==> src/rtl/spi_shift_ctrl.sv <==
// SPI transfer controller and shift register beside spi_clkgen.
// Serialises tx_data on shift strobes, deserialises miso on sample strobes.
module spi_shift_ctrl #(
  parameter int MAX_LEN = 32,
  parameter int CNT_W   = 6
) (
  input  logic               sys_clk,
  input  logic               rst,
  input  logic               go,
  input  logic [CNT_W-1:0]   char_len,
  input  logic               lsb,
  input  logic [MAX_LEN-1:0] tx_data,
  input  logic               shift,
  input  logic               sample,
  input  logic               miso,
  output logic               tip,
  output logic               mosi,
  output logic [MAX_LEN-1:0] rx_data,
  output logic               done
);

  typedef enum logic [1:0] {IDLE, XFER, DONE} state_t;

  localparam logic [CNT_W-1:0] LEN_MAX = CNT_W'(MAX_LEN);
  localparam logic [CNT_W-1:0] ONE     = CNT_W'(1);

  state_t state, state_nxt;

  logic [CNT_W-1:0]   len_in, len_q;
  logic [CNT_W-1:0]   tx_cnt, rx_cnt;
  logic               lsb_q;
  logic [MAX_LEN-1:0] tx_q, rx_q, rx_nxt;
  logic               cap, adv, last;

  function automatic logic [CNT_W-1:0] pos(
    input logic             l,
    input logic [CNT_W-1:0] n,
    input logic [CNT_W-1:0] k
  );
    return l ? k : n - ONE - k;
  endfunction

  function automatic logic bit_at(
    input logic [MAX_LEN-1:0] w,
    input logic [CNT_W-1:0]   idx
  );
    logic [MAX_LEN-1:0] s;
    s = w >> idx;
    return s[0];
  endfunction

  always_comb begin
    len_in = char_len;
    if (char_len == '0 || char_len > LEN_MAX)
      len_in = LEN_MAX;
  end

  // shift only advances once a bit has been sampled since the last advance
  always_comb begin
    cap    = (state == XFER) && sample;
    last   = cap && (rx_cnt + ONE == len_q);
    adv    = (state == XFER) && shift &&
             (rx_cnt > tx_cnt) && (tx_cnt + ONE < len_q);
    rx_nxt = rx_q |
             (MAX_LEN'(miso) << pos(lsb_q, len_q, rx_cnt));
  end

  always_ff @(posedge sys_clk or posedge rst) begin
    if (rst) state <= IDLE;
    else     state <= state_nxt;
  end

  always_comb begin
    state_nxt = state;
    tip       = 1'b0;
    done      = 1'b0;
    unique case (state)
      IDLE: if (go) state_nxt = XFER;
      XFER: begin
        tip = 1'b1;
        if (last) state_nxt = DONE;
      end
      DONE: begin
        done      = 1'b1;
        state_nxt = IDLE;
      end
      default: state_nxt = IDLE;
    endcase
  end

  always_ff @(posedge sys_clk or posedge rst) begin
    if (rst) begin
      len_q   <= '0;
      lsb_q   <= 1'b0;
      tx_q    <= '0;
      rx_q    <= '0;
      tx_cnt  <= '0;
      rx_cnt  <= '0;
      mosi    <= 1'b0;
      rx_data <= '0;
    end else begin
      unique case (state)
        IDLE: begin
          mosi <= 1'b0;
          if (go) begin
            len_q  <= len_in;
            lsb_q  <= lsb;
            tx_q   <= tx_data;
            tx_cnt <= '0;
            rx_cnt <= '0;
            rx_q   <= '0;
            mosi   <= bit_at(tx_data, pos(lsb, len_in, '0));
          end
        end
        XFER: begin
          if (cap) begin
            rx_q   <= rx_nxt;
            rx_cnt <= rx_cnt + ONE;
            if (last) rx_data <= rx_nxt;
          end
          if (adv) begin
            tx_cnt <= tx_cnt + ONE;
            mosi   <= bit_at(tx_q, pos(lsb_q, len_q, tx_cnt + ONE));
          end
        end
        DONE: mosi <= 1'b0;
        default: mosi <= 1'b0;
      endcase
    end
  end

endmodule

==> config.mk <==
export PLATFORM = asap7
export DESIGN_NAME = spi_shift_ctrl
export DESIGN_NICKNAME = d
export VERILOG_FILES = /design/src/rtl/spi_shift_ctrl.sv
export SDC_FILE = /design/constraint.sdc
export NUM_CORES = 1
export LEC_CHECK = 0
export ABC_AREA = 1
export BUFFER_PORTS_ARGS = -buffer_cell BUFx2_ASAP7_75t_R
export CORE_MARGIN = 1
export CORE_UTILIZATION = 34
export CORNER = TC
export CTS_CLUSTER_DIAMETER = 50
export DETAILED_ROUTE_END_ITERATION = 12
export PLACE_DENSITY = 0.54
export SLEW_MARGIN = 40
export SYNTH_ARGS = -nofsm -noshare
export SYNTH_HDL_FRONTEND = slang
export SYNTH_SLANG_ARGS = --single-unit
==> constraint.sdc <==
# times in ps, capacitances in fF
create_clock -name sys_clk -period 760 [get_ports sys_clk]
set_input_delay 114 -clock sys_clk [delete_from_list [all_inputs] [get_ports sys_clk]]
set_output_delay 114 -clock sys_clk [all_outputs]
set_load 2 [all_outputs]
* Word level (Yosys, flattened, before mapping)
Cells that the tools add are included. W data, S select, Z words.
Word-level totals: input port bits 45, memories 0, memory bits (writable) 0, output and inout port bits 35, memory bits (read-only) 0, bits in registers 118, latch bits 0
Cells by class: div/mod/pow operators 0, magnitude comparators 3, bitwise gates (word level) 1, mux-type cells 20, shift operators 3, eq/ne operators 7, multipliers 0, reduce and logical (&&, ||, !) cells 14, add/subtract/negate cells 6
Operator list (count):
- $mux W32 | 2
- $pmux W32 S2 | 1
- $shr A32 B6 Y1 | 2
- $mux W6 | 7
- $or A32 B32 Y32 | 1
- $shl A1 B6 Y32 | 1
- $pmux W6 S2 | 2
- $add A6 B1 Y6 const B | 2
- $sub A6 B1 Y6 const B | 2
- $sub A6 B6 Y6 | 2
- $reduce_and A3 Y1 | 3
- $ne A2 B2 Y1 const B | 4
- $eq A6 B6 Y1 | 1
- $gt A6 B6 Y1 | 1
- $gt A6 B6 Y1 const B | 1
- $logic_not A6 Y1 | 1
- $lt A6 B6 Y1 | 1
- $logic_and A1 B1 Y1 | 5
- $mux W1 | 4
- $mux W2 | 2
- $pmux W2 S2 | 1
- $reduce_and A2 Y1 | 2
- $eq A2 B1 Y1 const B | 1
- $eq A2 B2 Y1 const B | 1
- 4 further kinds | 4

* Depth between registers and ports, before layout
Gate-level depths: netlist of run 1.
depth in word-level cells 8, mapped depth 17, mapped depth without buffers 16

* Worst setup path before layout of run 1
OpenSTA, ideal clock, no wires.
path kind flip-flop to flip-flop, from register tx_cnt[0], to register mosi, cell stages (with the launch flop) 17, required time 737.7 ps, arrival time 420.9 ps, path slack 316.8 ps, clock period less this slack 443.2 ps, library setup time 22.3 ps, path through DFFASRHQNx1 -> BUFx4f -> INVx1 -> NOR2x1 -> INVx1 -> FAx1 -> INVx1 -> FAx1 -> NOR2x1 -> AOI21x1 -> INVx1 -> OAI21x1 -> AOI21x1 -> NOR2x1 -> AOI21x1 -> NAND3x1 -> AOI21x1
Between the ends: word-level cells in the longest chain between the ends 6, elaborated cells on any way between the ends 11
Ends and longest elaborated chain:
- start: declaration | line 30 | logic [CNT_W-1:0] tx_cnt, rx_cnt;
- start signal: assignment | line 122 | tx_cnt <= tx_cnt + ONE;
- $add A6 B1 Y6 | line 63, 123
- $sub A6 B6 Y6 | line 40 | return l ? k : n - ONE - k;
- $mux W6 | line 40
- $shr A32 B6 Y1 | line 48 | s = w >> idx;
- $mux W1 | line 121 | if (adv) begin
- $pmux W1 S2 | line 102 | unique case (state)
- end signal: assignment | line 112 | mosi <= bit_at(tx_data, pos(lsb, len_in, '0));
- end signal: assignment | line 123 | mosi <= bit_at(tx_q, pos(lsb_q, len_q, tx_cnt + ONE));
- end: declaration | line 17 | output logic mosi,
Parallel ways exist; a longest one is shown, timed or not. The select of a mux whose other input is x is not followed. A chain may end at the register's enable or synchronous reset.

* Final worst setup path of run 1
Ends and elaborated chain as after synthesis.

==> out/qor_table.md, run 1 <==
| Result | Reported | Unit |
| --- | --- | --- |
| Status | complete, no violations | - |
| Worst slew pin tran | 175.6 | ps |
| Unrepaired setup endpoints after global routing | no | - |
| Distinct cells, synth | 35 | - |
| Clock share of power | 14.4 | % |
| Worst skew pair latency | 86 | ps |
| Switching power of the nets | 0.7163 | mW |
| M3 WL | 1.320 | mm |
| Final cell area excluding filler cells | 141.7 | µm² |
| Number of synthesis warnings | 1 | - |
| Post-layout utilization of the core | 40.25 | % |
| Type of origin of the critical path | flop | - |
| Top post-synthesis cells by area | DFFASRHQNx1_ASAP7_75t_R (37%), AOI21x1_ASAP7_75t_R (16%), NOR2x1_ASAP7_75t_R (8.4%) | - |
| Overall track demand over capacity in global routing | 7.452 | % |
| Average routed wire per standard cell | 2.047 | µm |
| Combinational group share of total power | 65.1 | % |
| PwrDens | 9999 | mW/mm² |
| Post-Place Cells | 1,232 | - |
| Synth Area per Inst | 0.1311 | µm² |
| Most instantiated library cell after synthesis | AOI21x1_ASAP7_75t_R | - |
| Largest fanout on the critical path | 7 | - |
| Worst min-delay path category | input port to asynchronous set/reset pin | - |
| Part of the power in registers | 20.5 | % |
| Shortest period the worst path allows | 512.9 | ps |
| Max capacitance violation total | 0 | - |
| Placeable Area | 352.1 | µm² |
| Starting density of the core | 34.78 | % |
| Number of DRC violations after detailed-routing iteration 0 | 137 | - |
| Data arrival time of the critical path | 578 | ps |
| Pin count of the biggest net entering global routing | 73 | - |
| Register area share after synthesis | 36.52 | % |
| Cell taking the most area after synthesis | DFFASRHQNx1_ASAP7_75t_R | - |
| Launch point of the worst reg-to-reg path | tx_cnt[0]$_DFFE_PP0P_ | - |
| Final Setup Violations | 0 | - |
| Internal Dissipation | 0.7007 | mW |
| First-pass GRT wire length | 4.086 | mm |
| Cell area reported after detailed placement | 135.5 | µm² |
| Fraction of the mapped netlist area in simple logic gates | 18.08 | % |
| Skew final | 5.551 | ps |
| Worst setup EP type | flop | - |
| Largest family of logic cells by synthesized area | compound AO/OA/AOI/OAI gates | - |
| Peak supply drop | 2.851 | mV |
| Adder-Cell Fraction of Synth Area | 0.8810 | % |
| Routed wire length | 2.595 | mm |
| Die boundary height | 20.98 | µm |
| IO buf count | 79 | - |
| Final Hold Viols | 0 | - |
| Period Utilization, post-route | 67.49 | % |
| Pins Over Slew Limit | 0 | - |
| Timing-limited maximum frequency | 1950 | MHz |
| Xor and xnor fraction of the mapped netlist area | 3.940 | % |
| Vias in the first global route | 7,573 | - |
| Critical path class | flop to flop | - |
| Share of Yosys cell area claimed by the top area cell type | 36.52 | % |
| First element of the critical path | tx_cnt[0]$_DFFE_PP0P_ | - |
| Gpl congestion | 0.5575 | - |
| H-tree Lvls | 4 | - |
| Cell count after synthesis | 934 | - |
| Fraction of layout instances using a drive strength above 1 | 24.69 | % |
| Normalized max-slew margin | 45.12 | % |
| Number of cells in the finished layout apart from fillers | 1,268 | - |
| Filler cell count | 1,840 | - |
| Number of detailed-routing iterations run before antenna repair | 4 | - |
| Width of the die | 20.98 | µm |
| Site Rows | 69 | - |
| Number of I/O pins | 80 | - |
| Detailed-routing wirelength on M2 | 1.088 | mm |
| Vias | 8,295 | - |
| Post-synthesis sequential element count | 118 | - |
| Capture point of the worst reg-to-reg path | mosi$_DFFE_PP0P_ | - |
| Leakage power | 98.87 | nW |
| Worst reg2reg path depth | 15 | - |
| CTS resizes | 0 | - |
| Setup tns final | 0 | ps |
| Commonest cells in the synthesized netlist | AOI21x1_ASAP7_75t_R (169), INVx1_ASAP7_75t_R (134), DFFASRHQNx1_ASAP7_75t_R (118), NOR2x1_ASAP7_75t_R (117), OAI21x1_ASAP7_75t_R (61) | - |
| Remaining global-route overflow | 0 | - |
| Switching part of the total power | 50.55 | % |
| Register-to-register path setup slack | 247 | ps |
| Share of the synthesized area in compound gates (AO/OA/AOI/OAI) | 31.81 | % |
| Post-Synthesis Cell Area | 122.5 | µm² |
| Longest Clk Path Bufs | 2 | - |
| Cts bufs inserted | 17 | - |
| Die ar. | 440.1 | µm² |
| Residual DRC count | 0 | - |
| Post-route total power | 1.417 | mW |
| Post-route ant nets | 0 | - |
| CTS hold repair buffers | 0 | - |
| Top layer used by detailed routing | M5 | - |
| Antenna Diode Count | 0 | - |
| Clock tree sinks | 118 | - |
| Data required time at the worst endpoint | 825 | ps |
| Final HPWL DP | 1.957 | mm |
| Ys async rst share | 100.0 | % |
| Net total in the final layout | 1,166 | - |
| Area growth from synthesis to layout | 15.71 | % |
| Clock slew at the register clock pins of the worst setup and hold paths | 15 | ps |
| Synth Flop Type | DFFASRHQNx1_ASAP7_75t_R | - |
| Vias per cell | 6.542 | - |
| Length of routed M4 wiring | 142 | µm |
| Setup crit end | mosi$_DFFE_PP0P_ | - |
| Post-CTS Setup Bufs | 0 | - |
| Clock tree from TritonCTS | done | - |
| Clock root buffer | BUFx4_ASAP7_75t_R | - |
## cells in the final DEF (no fill, tap or decap), types with 7 or more instances in the layout
master / Yosys / routed
BUFx3_ASAP7_75t_R: 7 / 7
OA21x2_ASAP7_75t_R: 50 / 50
DFFASRHQNx1_ASAP7_75t_R: 118 / 118
AOI21x1_ASAP7_75t_R: 169 / 169
BUFx2_ASAP7_75t_R: 38 / 79
OR3x1_ASAP7_75t_R: 8 / 8
AND3x1_ASAP7_75t_R: 9 / 9
INVx1_ASAP7_75t_R: 134 / 133
NAND3x1_ASAP7_75t_R: 10 / 10
OAI21x1_ASAP7_75t_R: 61 / 61
NAND2x1_ASAP7_75t_R: 44 / 44
TIEHIx1_ASAP7_75t_R: 1 / 118
AO21x1_ASAP7_75t_R: 50 / 50
BUFx10_ASAP7_75t_R: 0 / 21
NOR2x1_ASAP7_75t_R: 117 / 117
AND2x2_ASAP7_75t_R: 34 / 34
OA211x2_ASAP7_75t_R: 13 / 13
XOR2x2_ASAP7_75t_R: 26 / 26
INVx4_ASAP7_75t_R: 0 / 8
## power by group through the flow
| stage | registers [mW] | logic (mW) | clock network, mW |
|---|---|---|---|
| 3_5_place_dp | 0.295 | 0.928 | 0 |
| 5_1_grt | 0.296 | 0.973 | 0.214 |
| 2_1_floorplan | 0.274 | 0.851 | 0 |
| 6_report | 0.291 | 0.922 | 0.204 |
| 3_3_place_gp | 0.295 | 0.894 | 0 |
| 4_1_cts | 0.292 | 0.929 | 0.207 |
## metrics by stage
| step | hold WS, ps | setup slack, ps |
|---|---|---|
| 2_1_floorplan | 69.18 | 316.8 |
| 3_3_place_gp | 66.90 | 237.1 |
| 3_5_place_dp | 67.53 | 245.9 |
| 4_1_cts | 44.07 | 245.1 |
| 5_1_grt | 24.45 | 222.0 |
| 6_report | 30.69 | 247.1 |
## final cells by class
class	count	area [µm²]	share of cell area, %
clock buffers	20	3.980	2.809
repair buffers	101	9.404	6.636
flip-flops and latches	118	44.73	31.56
inverters	137	6.094	4.300
clock inverters	12	1.312	0.9259
well taps	138	4.024	2.839
multi-input cells	624	67.01	47.28
tie cells	118	5.161	3.642
## worst max-delay path, stage by stage, from the launching register on
cell and delay [ps]:
DFFASRHQNx1_ASAP7_75t_R 87, INVx1_ASAP7_75t_R 45, NOR2x1_ASAP7_75t_R 25, INVx1_ASAP7_75t_R 17
FAx1_ASAP7_75t_R 41, INVx1_ASAP7_75t_R 23, FAx1_ASAP7_75t_R 58, NOR2x1_ASAP7_75t_R 19
AOI21x1_ASAP7_75t_R 31, INVx1_ASAP7_75t_R 51, OAI21x1_ASAP7_75t_R 22, AOI21x1_ASAP7_75t_R 15
NOR2x1_ASAP7_75t_R 15, AOI21x1_ASAP7_75t_R 16, NAND3x1_ASAP7_75t_R 13, AOI21x1_ASAP7_75t_R 13
## kinds of logic (layout without fill, tap and decap cells)
logic type / count (synthesis) / after routing
flip-flops: 118 / 118
other: 1 / 118
AO/OA/AOI/OAI: 351 / 351
buffers and inverters: 191 / 270
XOR/XNOR: 30 / 30
adder cells (fa/ha/maj): 6 / 6
AND/OR/NAND/NOR: 237 / 237
## per-layer routing
layer | GRT usage, % | up-vias
M7 | 0 | -
M6 | 0 | 0
M5 | 1.509 | 0
M4 | 2.243 | 48
M3 | 15.30 | 256
M2 | 17.21 | 4725
M1 | - | 3266
## worst min path at each step
stage	from	to	cells past startpoint
after CTS	tx_data[25]	tx_q[25]$_DFFE_PP0P_	2
after detailed placement	rx_data[1]$_DFFE_PP0P_	rx_data[1]$_DFFE_PP0P_	3
after floorplan	mosi$_DFFE_PP0P_	mosi$_DFFE_PP0P_	2
after global routing	rst	tx_q[15]$_DFFE_PP0P_	2
after global placement	rx_data[2]$_DFFE_PP0P_	rx_data[2]$_DFFE_PP0P_	3
final	rst	tx_q[18]$_DFFE_PP0P_	2
## registers in the layout, indices dropped and copies added (netlist names)
signal	cells
mosi	1
state	2
rx_data	32
tx_q	32
rx_cnt	6
len_q	6
rx_q	32
lsb_q	1
tx_cnt	6
Power figures use the tool's default switching activity.
==> run 2: changes to the inputs <==
==> constraint.sdc (replaced) <==
# times in ps, capacitances in fF
create_clock -name sys_clk -period 520 [get_ports sys_clk]
set_input_delay 78 -clock sys_clk [delete_from_list [all_inputs] [get_ports sys_clk]]
set_output_delay 78 -clock sys_clk [all_outputs]
set_load 2 [all_outputs]
==> run 2 against run 1 <==
  * Clock power grew 46%
  * Global-route usage grew 0.13 points
  * Combinational power increased by 46%
  * Clock-buffer cell count is the same
  * Wire length up 1.2%
  * Critical path depth down 3
  * Die area stayed put
  * Highest routed layer unchanged
  * Critical endpoint is now rx_data[26]$_DFFE_PP0P_
  * First-iteration DRC count is 26% lower
==> out/qor_table.md, run 2 (synthesis gave the netlist of run 1 again) <==
| Result | Reported | Unit |
| --- | --- | --- |
| Normalized max-slew margin | 47.02 | % |
| Cts bufs inserted | 17 | - |
| Post-layout utilization of the core | 40.21 | % |
| Routed wire length | 2.625 | mm |
| Final Setup Violations | 0 | - |
| Antenna Diode Count | 0 | - |
| Die boundary height | 20.98 | µm |
| Registers with the highest flip-flop counts | rx_data x32, rx_q x32, tx_q x32 | - |
| Peak supply drop | 4.183 | mV |
| Width of the die | 20.98 | µm |
| Number of DRC violations after detailed-routing iteration 0 | 102 | - |
| Fraction of layout instances using a drive strength above 1 | 25.02 | % |
| Leading cell types in the layout, fill and taps excluded | AOI21x1_ASAP7_75t_R (169), INVx1_ASAP7_75t_R (133), DFFASRHQNx1_ASAP7_75t_R (118), TIEHIx1_ASAP7_75t_R (118), NOR2x1_ASAP7_75t_R (117) | - |
| Leakage power | 97.35 | nW |
| Shortest period the worst path allows | 450.2 | ps |
| Overall track demand over capacity in global routing | 7.583 | % |
| Gpl congestion | 0.5632 | - |
| Pin count of the biggest net entering global routing | 69 | - |
| Period Utilization, post-route | 86.57 | % |
| Min setup slack post-route | 69.82 | ps |
| Timing-limited maximum frequency | 2221 | MHz |
| Number of detailed-routing iterations run before antenna repair | 3 | - |
| Data arrival time of the critical path | 512 | ps |
| Final Hold Viols | 0 | - |
| Die ar. | 440.1 | µm² |
| Longest Clk Path Bufs | 2 | - |
| Final HPWL DP | 1.971 | mm |
| Worst min-delay path category | input port to flop | - |
| Largest fanout on the critical path | 7 | - |
| Worst skew pair latency | 86 | ps |
| Type of origin of the critical path | flop | - |
| Clock tree sinks | 118 | - |
| First-pass GRT wire length | 4.203 | mm |
| CTS resizes | 0 | - |
| Multi-input logic area | 67.01 | µm² |
| Worst setup EP type | flop | - |
| Post-route ant nets | 0 | - |
| Filler cell count | 1,859 | - |
| PwrDens | 14,580 | mW/mm² |
| Clock tree from TritonCTS | done | - |
| Post-route total power | 2.064 | mW |
| Vias in the first global route | 7,809 | - |
| Worst slew pin tran | 169.5 | ps |
| Vias | 8,310 | - |
| Area growth from synthesis to layout | 15.60 | % |
| Remaining global-route overflow | 0 | - |
| Number of I/O pins | 80 | - |
| Vias per cell | 6.528 | - |
| Max capacitance violation total | 0 | - |
| Residual DRC count | 0 | - |
| H-tree Lvls | 4 | - |
| Starting density of the core | 34.78 | % |
| Site Rows | 69 | - |
| Critical path class | flop to flop | - |
| Area occupied by registers | 44.73 | µm² |
| Pins Over Slew Limit | 0 | - |
| Unrepaired setup endpoints after global routing | no | - |
| Data required time at the worst endpoint | 582 | ps |
| Average routed wire per standard cell | 2.062 | µm |
| Most common cell after layout, fill and taps aside | AOI21x1_ASAP7_75t_R | - |
| Skew final | 6.341 | ps |
| Setup tns final | 0 | ps |
| Net total in the final layout | 1,171 | - |
| Place WS | 70.68 | ps |
| Clock slew at the register clock pins of the worst setup and hold paths | 16 | ps |
| IO buf count | 79 | - |
| Clock root buffer | BUFx4_ASAP7_75t_R | - |
| Placeable Area | 352.1 | µm² |
| Status | complete, no violations | - |
run 2: cell types whose count changed in the layout (fill, tap and decap cells not counted), sizes merged:
| cell | before | now |
|---|---|---|
| BUF | 121 | 126 |
run 2: path summary, 6_finish.rpt:
kind / startpoint / endpoint / slack, ps / depth (start not counted)
max in group asynchronous: rst / rx_data[3]$_DFFE_PP0P_ / 386 / 5
max: len_q[0]$_DFFE_PP0P_ / rx_data[26]$_DFFE_PP0P_ / 70 / 12
max reg2reg: len_q[0]$_DFFE_PP0P_ / rx_data[26]$_DFFE_PP0P_ / 70 / 12
min reg2reg: rx_q[16]$_DFFE_PP0P_ / rx_data[16]$_DFFE_PP0P_ / 66 / 3
min: tx_data[20] / tx_q[20]$_DFFE_PP0P_ / 14 / 2
min in group asynchronous: rst / tx_q[18]$_DFFE_PP0P_ / 14 / 3
run 2: stage by stage:
step	hold WS [ps]	instances	cell area (µm²)
2_1_floorplan	69.18	1051	127.6
3_3_place_gp	66.81	1234	135.0
3_5_place_dp	67.42	1236	135.3
4_1_cts	10.55	1268	140.6
5_1_grt	7.483	1273	141.6
6_report	13.62	1273	141.6
run 2: cell type report:
type / count / area share [%]
Clock buffer: 20 / 2.791
Clock inverter: 12 / 0.9372
Inverter: 137 / 4.305
Multi-Input combinational cell: 624 / 47.33
Sequential cell: 118 / 31.60
Tap cell: 138 / 2.842
Tie cell: 118 / 3.646
Timing Repair Buffer: 106 / 6.550
run 2: timing repair:
action | in CTS | in global routing
hold endpoints to repair | 0 | 7
setup buffers | 0 | 0
hold buffers | 0 | 1
run 2: layer usage:
| layer | vias up | GRT usage, % | wire [µm] |
|---|---|---|---|
| M7 | - | 0 | 0 |
| M6 | 0 | 0 | 0 |
| M4 | 54 | 2.029 | 143 |
| M1 | 3276 | - | - |
| M3 | 260 | 15.54 | 1332 |
| M5 | 0 | 1.546 | 40 |
| M2 | 4720 | 17.77 | 1108 |
run 2: where the power goes:
| part | internal [mW] | total, mW | switching (mW) |
|---|---|---|---|
| clock | 0.169 | 0.297 | 0.128 |
| sequential | 0.343 | 0.419 | 0.0754 |
| combinational | 0.506 | 1.35 | 0.842 |
| total | 1.02 | 2.06 | 1.05 |
run 2: worst max-delay path: stages (launching register included):
cell	delay, ps
DFFASRHQNx1_ASAP7_75t_R	71
BUFx3_ASAP7_75t_R	34
NAND2x2_ASAP7_75t_R	14
XOR2x2_ASAP7_75t_R	56
FAx1_ASAP7_75t_R	58
OR2x2_ASAP7_75t_R	29
OA21x2_ASAP7_75t_R	31
INVx1_ASAP7_75t_R	26
NOR2x1_ASAP7_75t_R	25
NAND3x1_ASAP7_75t_R	20
AOI21x1_ASAP7_75t_R	22
AOI21x1_ASAP7_75t_R	22
AOI21x1_ASAP7_75t_R	16
==> run 3: changes to the inputs <==
==> constraint.sdc (replaced) <==
# times in ps, capacitances in fF
create_clock -name sys_clk -period 520 [get_ports sys_clk]
set_input_delay 104 -clock sys_clk [delete_from_list [all_inputs] [get_ports sys_clk]]
set_output_delay 104 -clock sys_clk [all_outputs]
set_load 2 [all_outputs]
==> run 3 against run 2 <==
  * Maximum frequency rose by 0.27%
  * Non-clock buffer count fell by 1
  * Sequential share of layout area rose by 0.072 points
  * Critical path type unchanged
==> out/qor_table.md, run 3 (synthesis gave the netlist of run 1 again) <==
| Result | Reported | Unit |
| --- | --- | --- |
| Status | complete, no violations | - |
| Data arrival time of the critical path | 513 | ps |
| Antenna Diode Count | 0 | - |
| Multi-input logic area | 67.01 | µm² |
| Worst min-delay path category | input port to flop | - |
| Length of routed M4 wiring | 152 | µm |
| Final HPWL DP | 1.978 | mm |
| H-tree Lvls | 4 | - |
| Peak supply drop | 4.112 | mV |
| Data required time at the worst endpoint | 584 | ps |
| Clock slew at the register clock pins of the worst setup and hold paths | 15 | ps |
| CTS hold repair buffers | 0 | - |
| Place WS | 69.92 | ps |
| M3 WL | 1.350 | mm |
| Detailed-routing wirelength on M2 | 1.098 | mm |
| Number of detailed-routing iterations run before antenna repair | 2 | - |
| Number of cells in the finished layout apart from fillers | 1,271 | - |
| Placeable Area | 352.1 | µm² |
| Registers with the highest flip-flop counts | rx_data x32, rx_q x32, tx_q x32 | - |
| Number of DRC violations after detailed-routing iteration 0 | 143 | - |
| Area growth from synthesis to layout | 15.33 | % |
| First-pass GRT wire length | 4.174 | mm |
| Die ar. | 440.1 | µm² |
| Max capacitance violation total | 0 | - |
| Worst slew pin tran | 171.9 | ps |
| Min setup slack post-route | 71.04 | ps |
| Period Utilization, post-route | 86.34 | % |
| Gpl congestion | 0.5561 | - |
| Type of origin of the critical path | flop | - |
| Normalized max-slew margin | 46.28 | % |
| Fraction of layout instances using a drive strength above 1 | 24.89 | % |
| Timing-limited maximum frequency | 2227 | MHz |
| Final Setup Violations | 0 | - |
| Number of I/O pins | 80 | - |
| Leading cell types in the layout, fill and taps excluded | AOI21x1_ASAP7_75t_R (169), INVx1_ASAP7_75t_R (133), DFFASRHQNx1_ASAP7_75t_R (118), TIEHIx1_ASAP7_75t_R (118), NOR2x1_ASAP7_75t_R (117) | - |
| Critical path class | flop to flop | - |
| Filler cell count | 1,845 | - |
| Residual DRC count | 0 | - |
| Clock tree sinks | 118 | - |
| Cts bufs inserted | 17 | - |
| Shortest period the worst path allows | 449.0 | ps |
| Worst setup EP type | flop | - |
| Average routed wire per standard cell | 2.079 | µm |
| Leakage power | 97.23 | nW |
| Skew final | 11.19 | ps |
| Largest fanout on the critical path | 9 | - |
| Width of the die | 20.98 | µm |
| Area occupied by registers | 44.73 | µm² |
| Most common cell after layout, fill and taps aside | AOI21x1_ASAP7_75t_R | - |
| Cell count of the worst hold path | 2 | - |
| Starting density of the core | 34.78 | % |
| Pin count of the biggest net entering global routing | 71 | - |
| Clock root buffer | BUFx4_ASAP7_75t_R | - |
| Vias | 8,343 | - |
| Routed wire length | 2.643 | mm |
| Worst skew pair latency | 90 | ps |
| Die boundary height | 20.98 | µm |
| Unrepaired setup endpoints after global routing | no | - |
| Vias in the first global route | 7,800 | - |
| IO buf count | 79 | - |
| Post-Place Cells | 1,235 | - |
| Site Rows | 69 | - |
| CTS resizes | 0 | - |
| Vias per cell | 6.564 | - |
| Pins Over Slew Limit | 0 | - |
| Net total in the final layout | 1,170 | - |
| Post-CTS Setup Bufs | 0 | - |
| Setup tns final | 0 | ps |
| Clock tree from TritonCTS | done | - |
| Longest Clk Path Bufs | 2 | - |
| Remaining global-route overflow | 0 | - |
| Final Hold Viols | 0 | - |
| PwrDens | 14,670 | mW/mm² |
| Overall track demand over capacity in global routing | 7.550 | % |
| Smallest hold slack | 40.20 | ps |
| Worst reg2reg path depth | 12 | - |
| Post-route ant nets | 0 | - |
-- run 3: cell count changes in the layout (fill, tap and decap cells not counted), moves of 2 or more --
cell / delta
BUFx2_ASAP7_75t_R: +2
BUFx10_ASAP7_75t_R: +2
BUFx16f_ASAP7_75t_R: -2
INVx3_ASAP7_75t_R: +2
INVx5_ASAP7_75t_R: -2
INVx4_ASAP7_75t_R: -5
-- run 3: power breakdown --
group / switching, mW / internal, mW
combinational: 0.842 / 0.506
sequential: 0.0755 / 0.344
clock: 0.116 / 0.189
total: 1.03 / 1.04
-- run 3: path summary, 6_finish.rpt --
kind	start	endpoint	slack, ps
max	tx_cnt[1]$_DFFE_PP0P_	mosi$_DFFE_PP0P_	71
min	tx_data[23]	tx_q[23]$_DFFE_PP0P_	40
max reg2reg	tx_cnt[1]$_DFFE_PP0P_	mosi$_DFFE_PP0P_	71
min reg2reg	rx_data[29]$_DFFE_PP0P_	rx_data[29]$_DFFE_PP0P_	66
max in group asynchronous	rst	rx_q[9]$_DFFE_PP0P_	325
min in group asynchronous	rst	tx_q[16]$_DFFE_PP0P_	48
-- run 3: through the flow --
| step | cell area (µm²) | power [mW] | utilization [%] |
|---|---|---|---|
| 2_1_floorplan | 127.6 | 1.645 | - |
| 3_3_place_gp | 135.1 | 1.766 | 38.36 |
| 3_5_place_dp | 135.1 | 1.770 | 38.36 |
| 4_1_cts | 140.2 | 2.080 | 39.83 |
| 5_1_grt | 141.3 | 2.170 | 40.12 |
| 6_report | 141.3 | 2.072 | 40.12 |
-- run 3: layout make-up --
type | count | share of cell area (%)
clock buffer | 26 | 3.365
clock inverter | 5 | 0.2890
inverter | 137 | 4.304
multi-input combinational | 624 | 47.44
sequential | 118 | 31.67
tap | 138 | 2.849
tie | 118 | 3.654
timing repair buffer | 105 | 6.431
-- run 3: routing by layer --
layer | vias up | part of all wire, % | GRT usage (%)
M1 | 3273 | - | -
M2 | 4737 | 42 | 17.57
M3 | 280 | 51 | 15.47
M4 | 53 | 5.8 | 2.252
M5 | 0 | 1.6 | 1.443
M6 | 0 | 0 | 0
M7 | - | 0 | 0
-- run 3: worst max-delay path: stages, from the launching register on --
cell	delay, ps
DFFASRHQNx1_ASAP7_75t_R	84
XNOR2x2_ASAP7_75t_R	50
FAx1_ASAP7_75t_R	72
AND2x2_ASAP7_75t_R	35
AOI21x1_ASAP7_75t_R	54
OAI21x1_ASAP7_75t_R	27
AOI21x1_ASAP7_75t_R	20
OAI21x1_ASAP7_75t_R	12
AOI21x1_ASAP7_75t_R	16
NOR2x1_ASAP7_75t_R	14
NAND2x1_ASAP7_75t_R	14
NAND3x1_ASAP7_75t_R	13
AOI21x1_ASAP7_75t_R	13
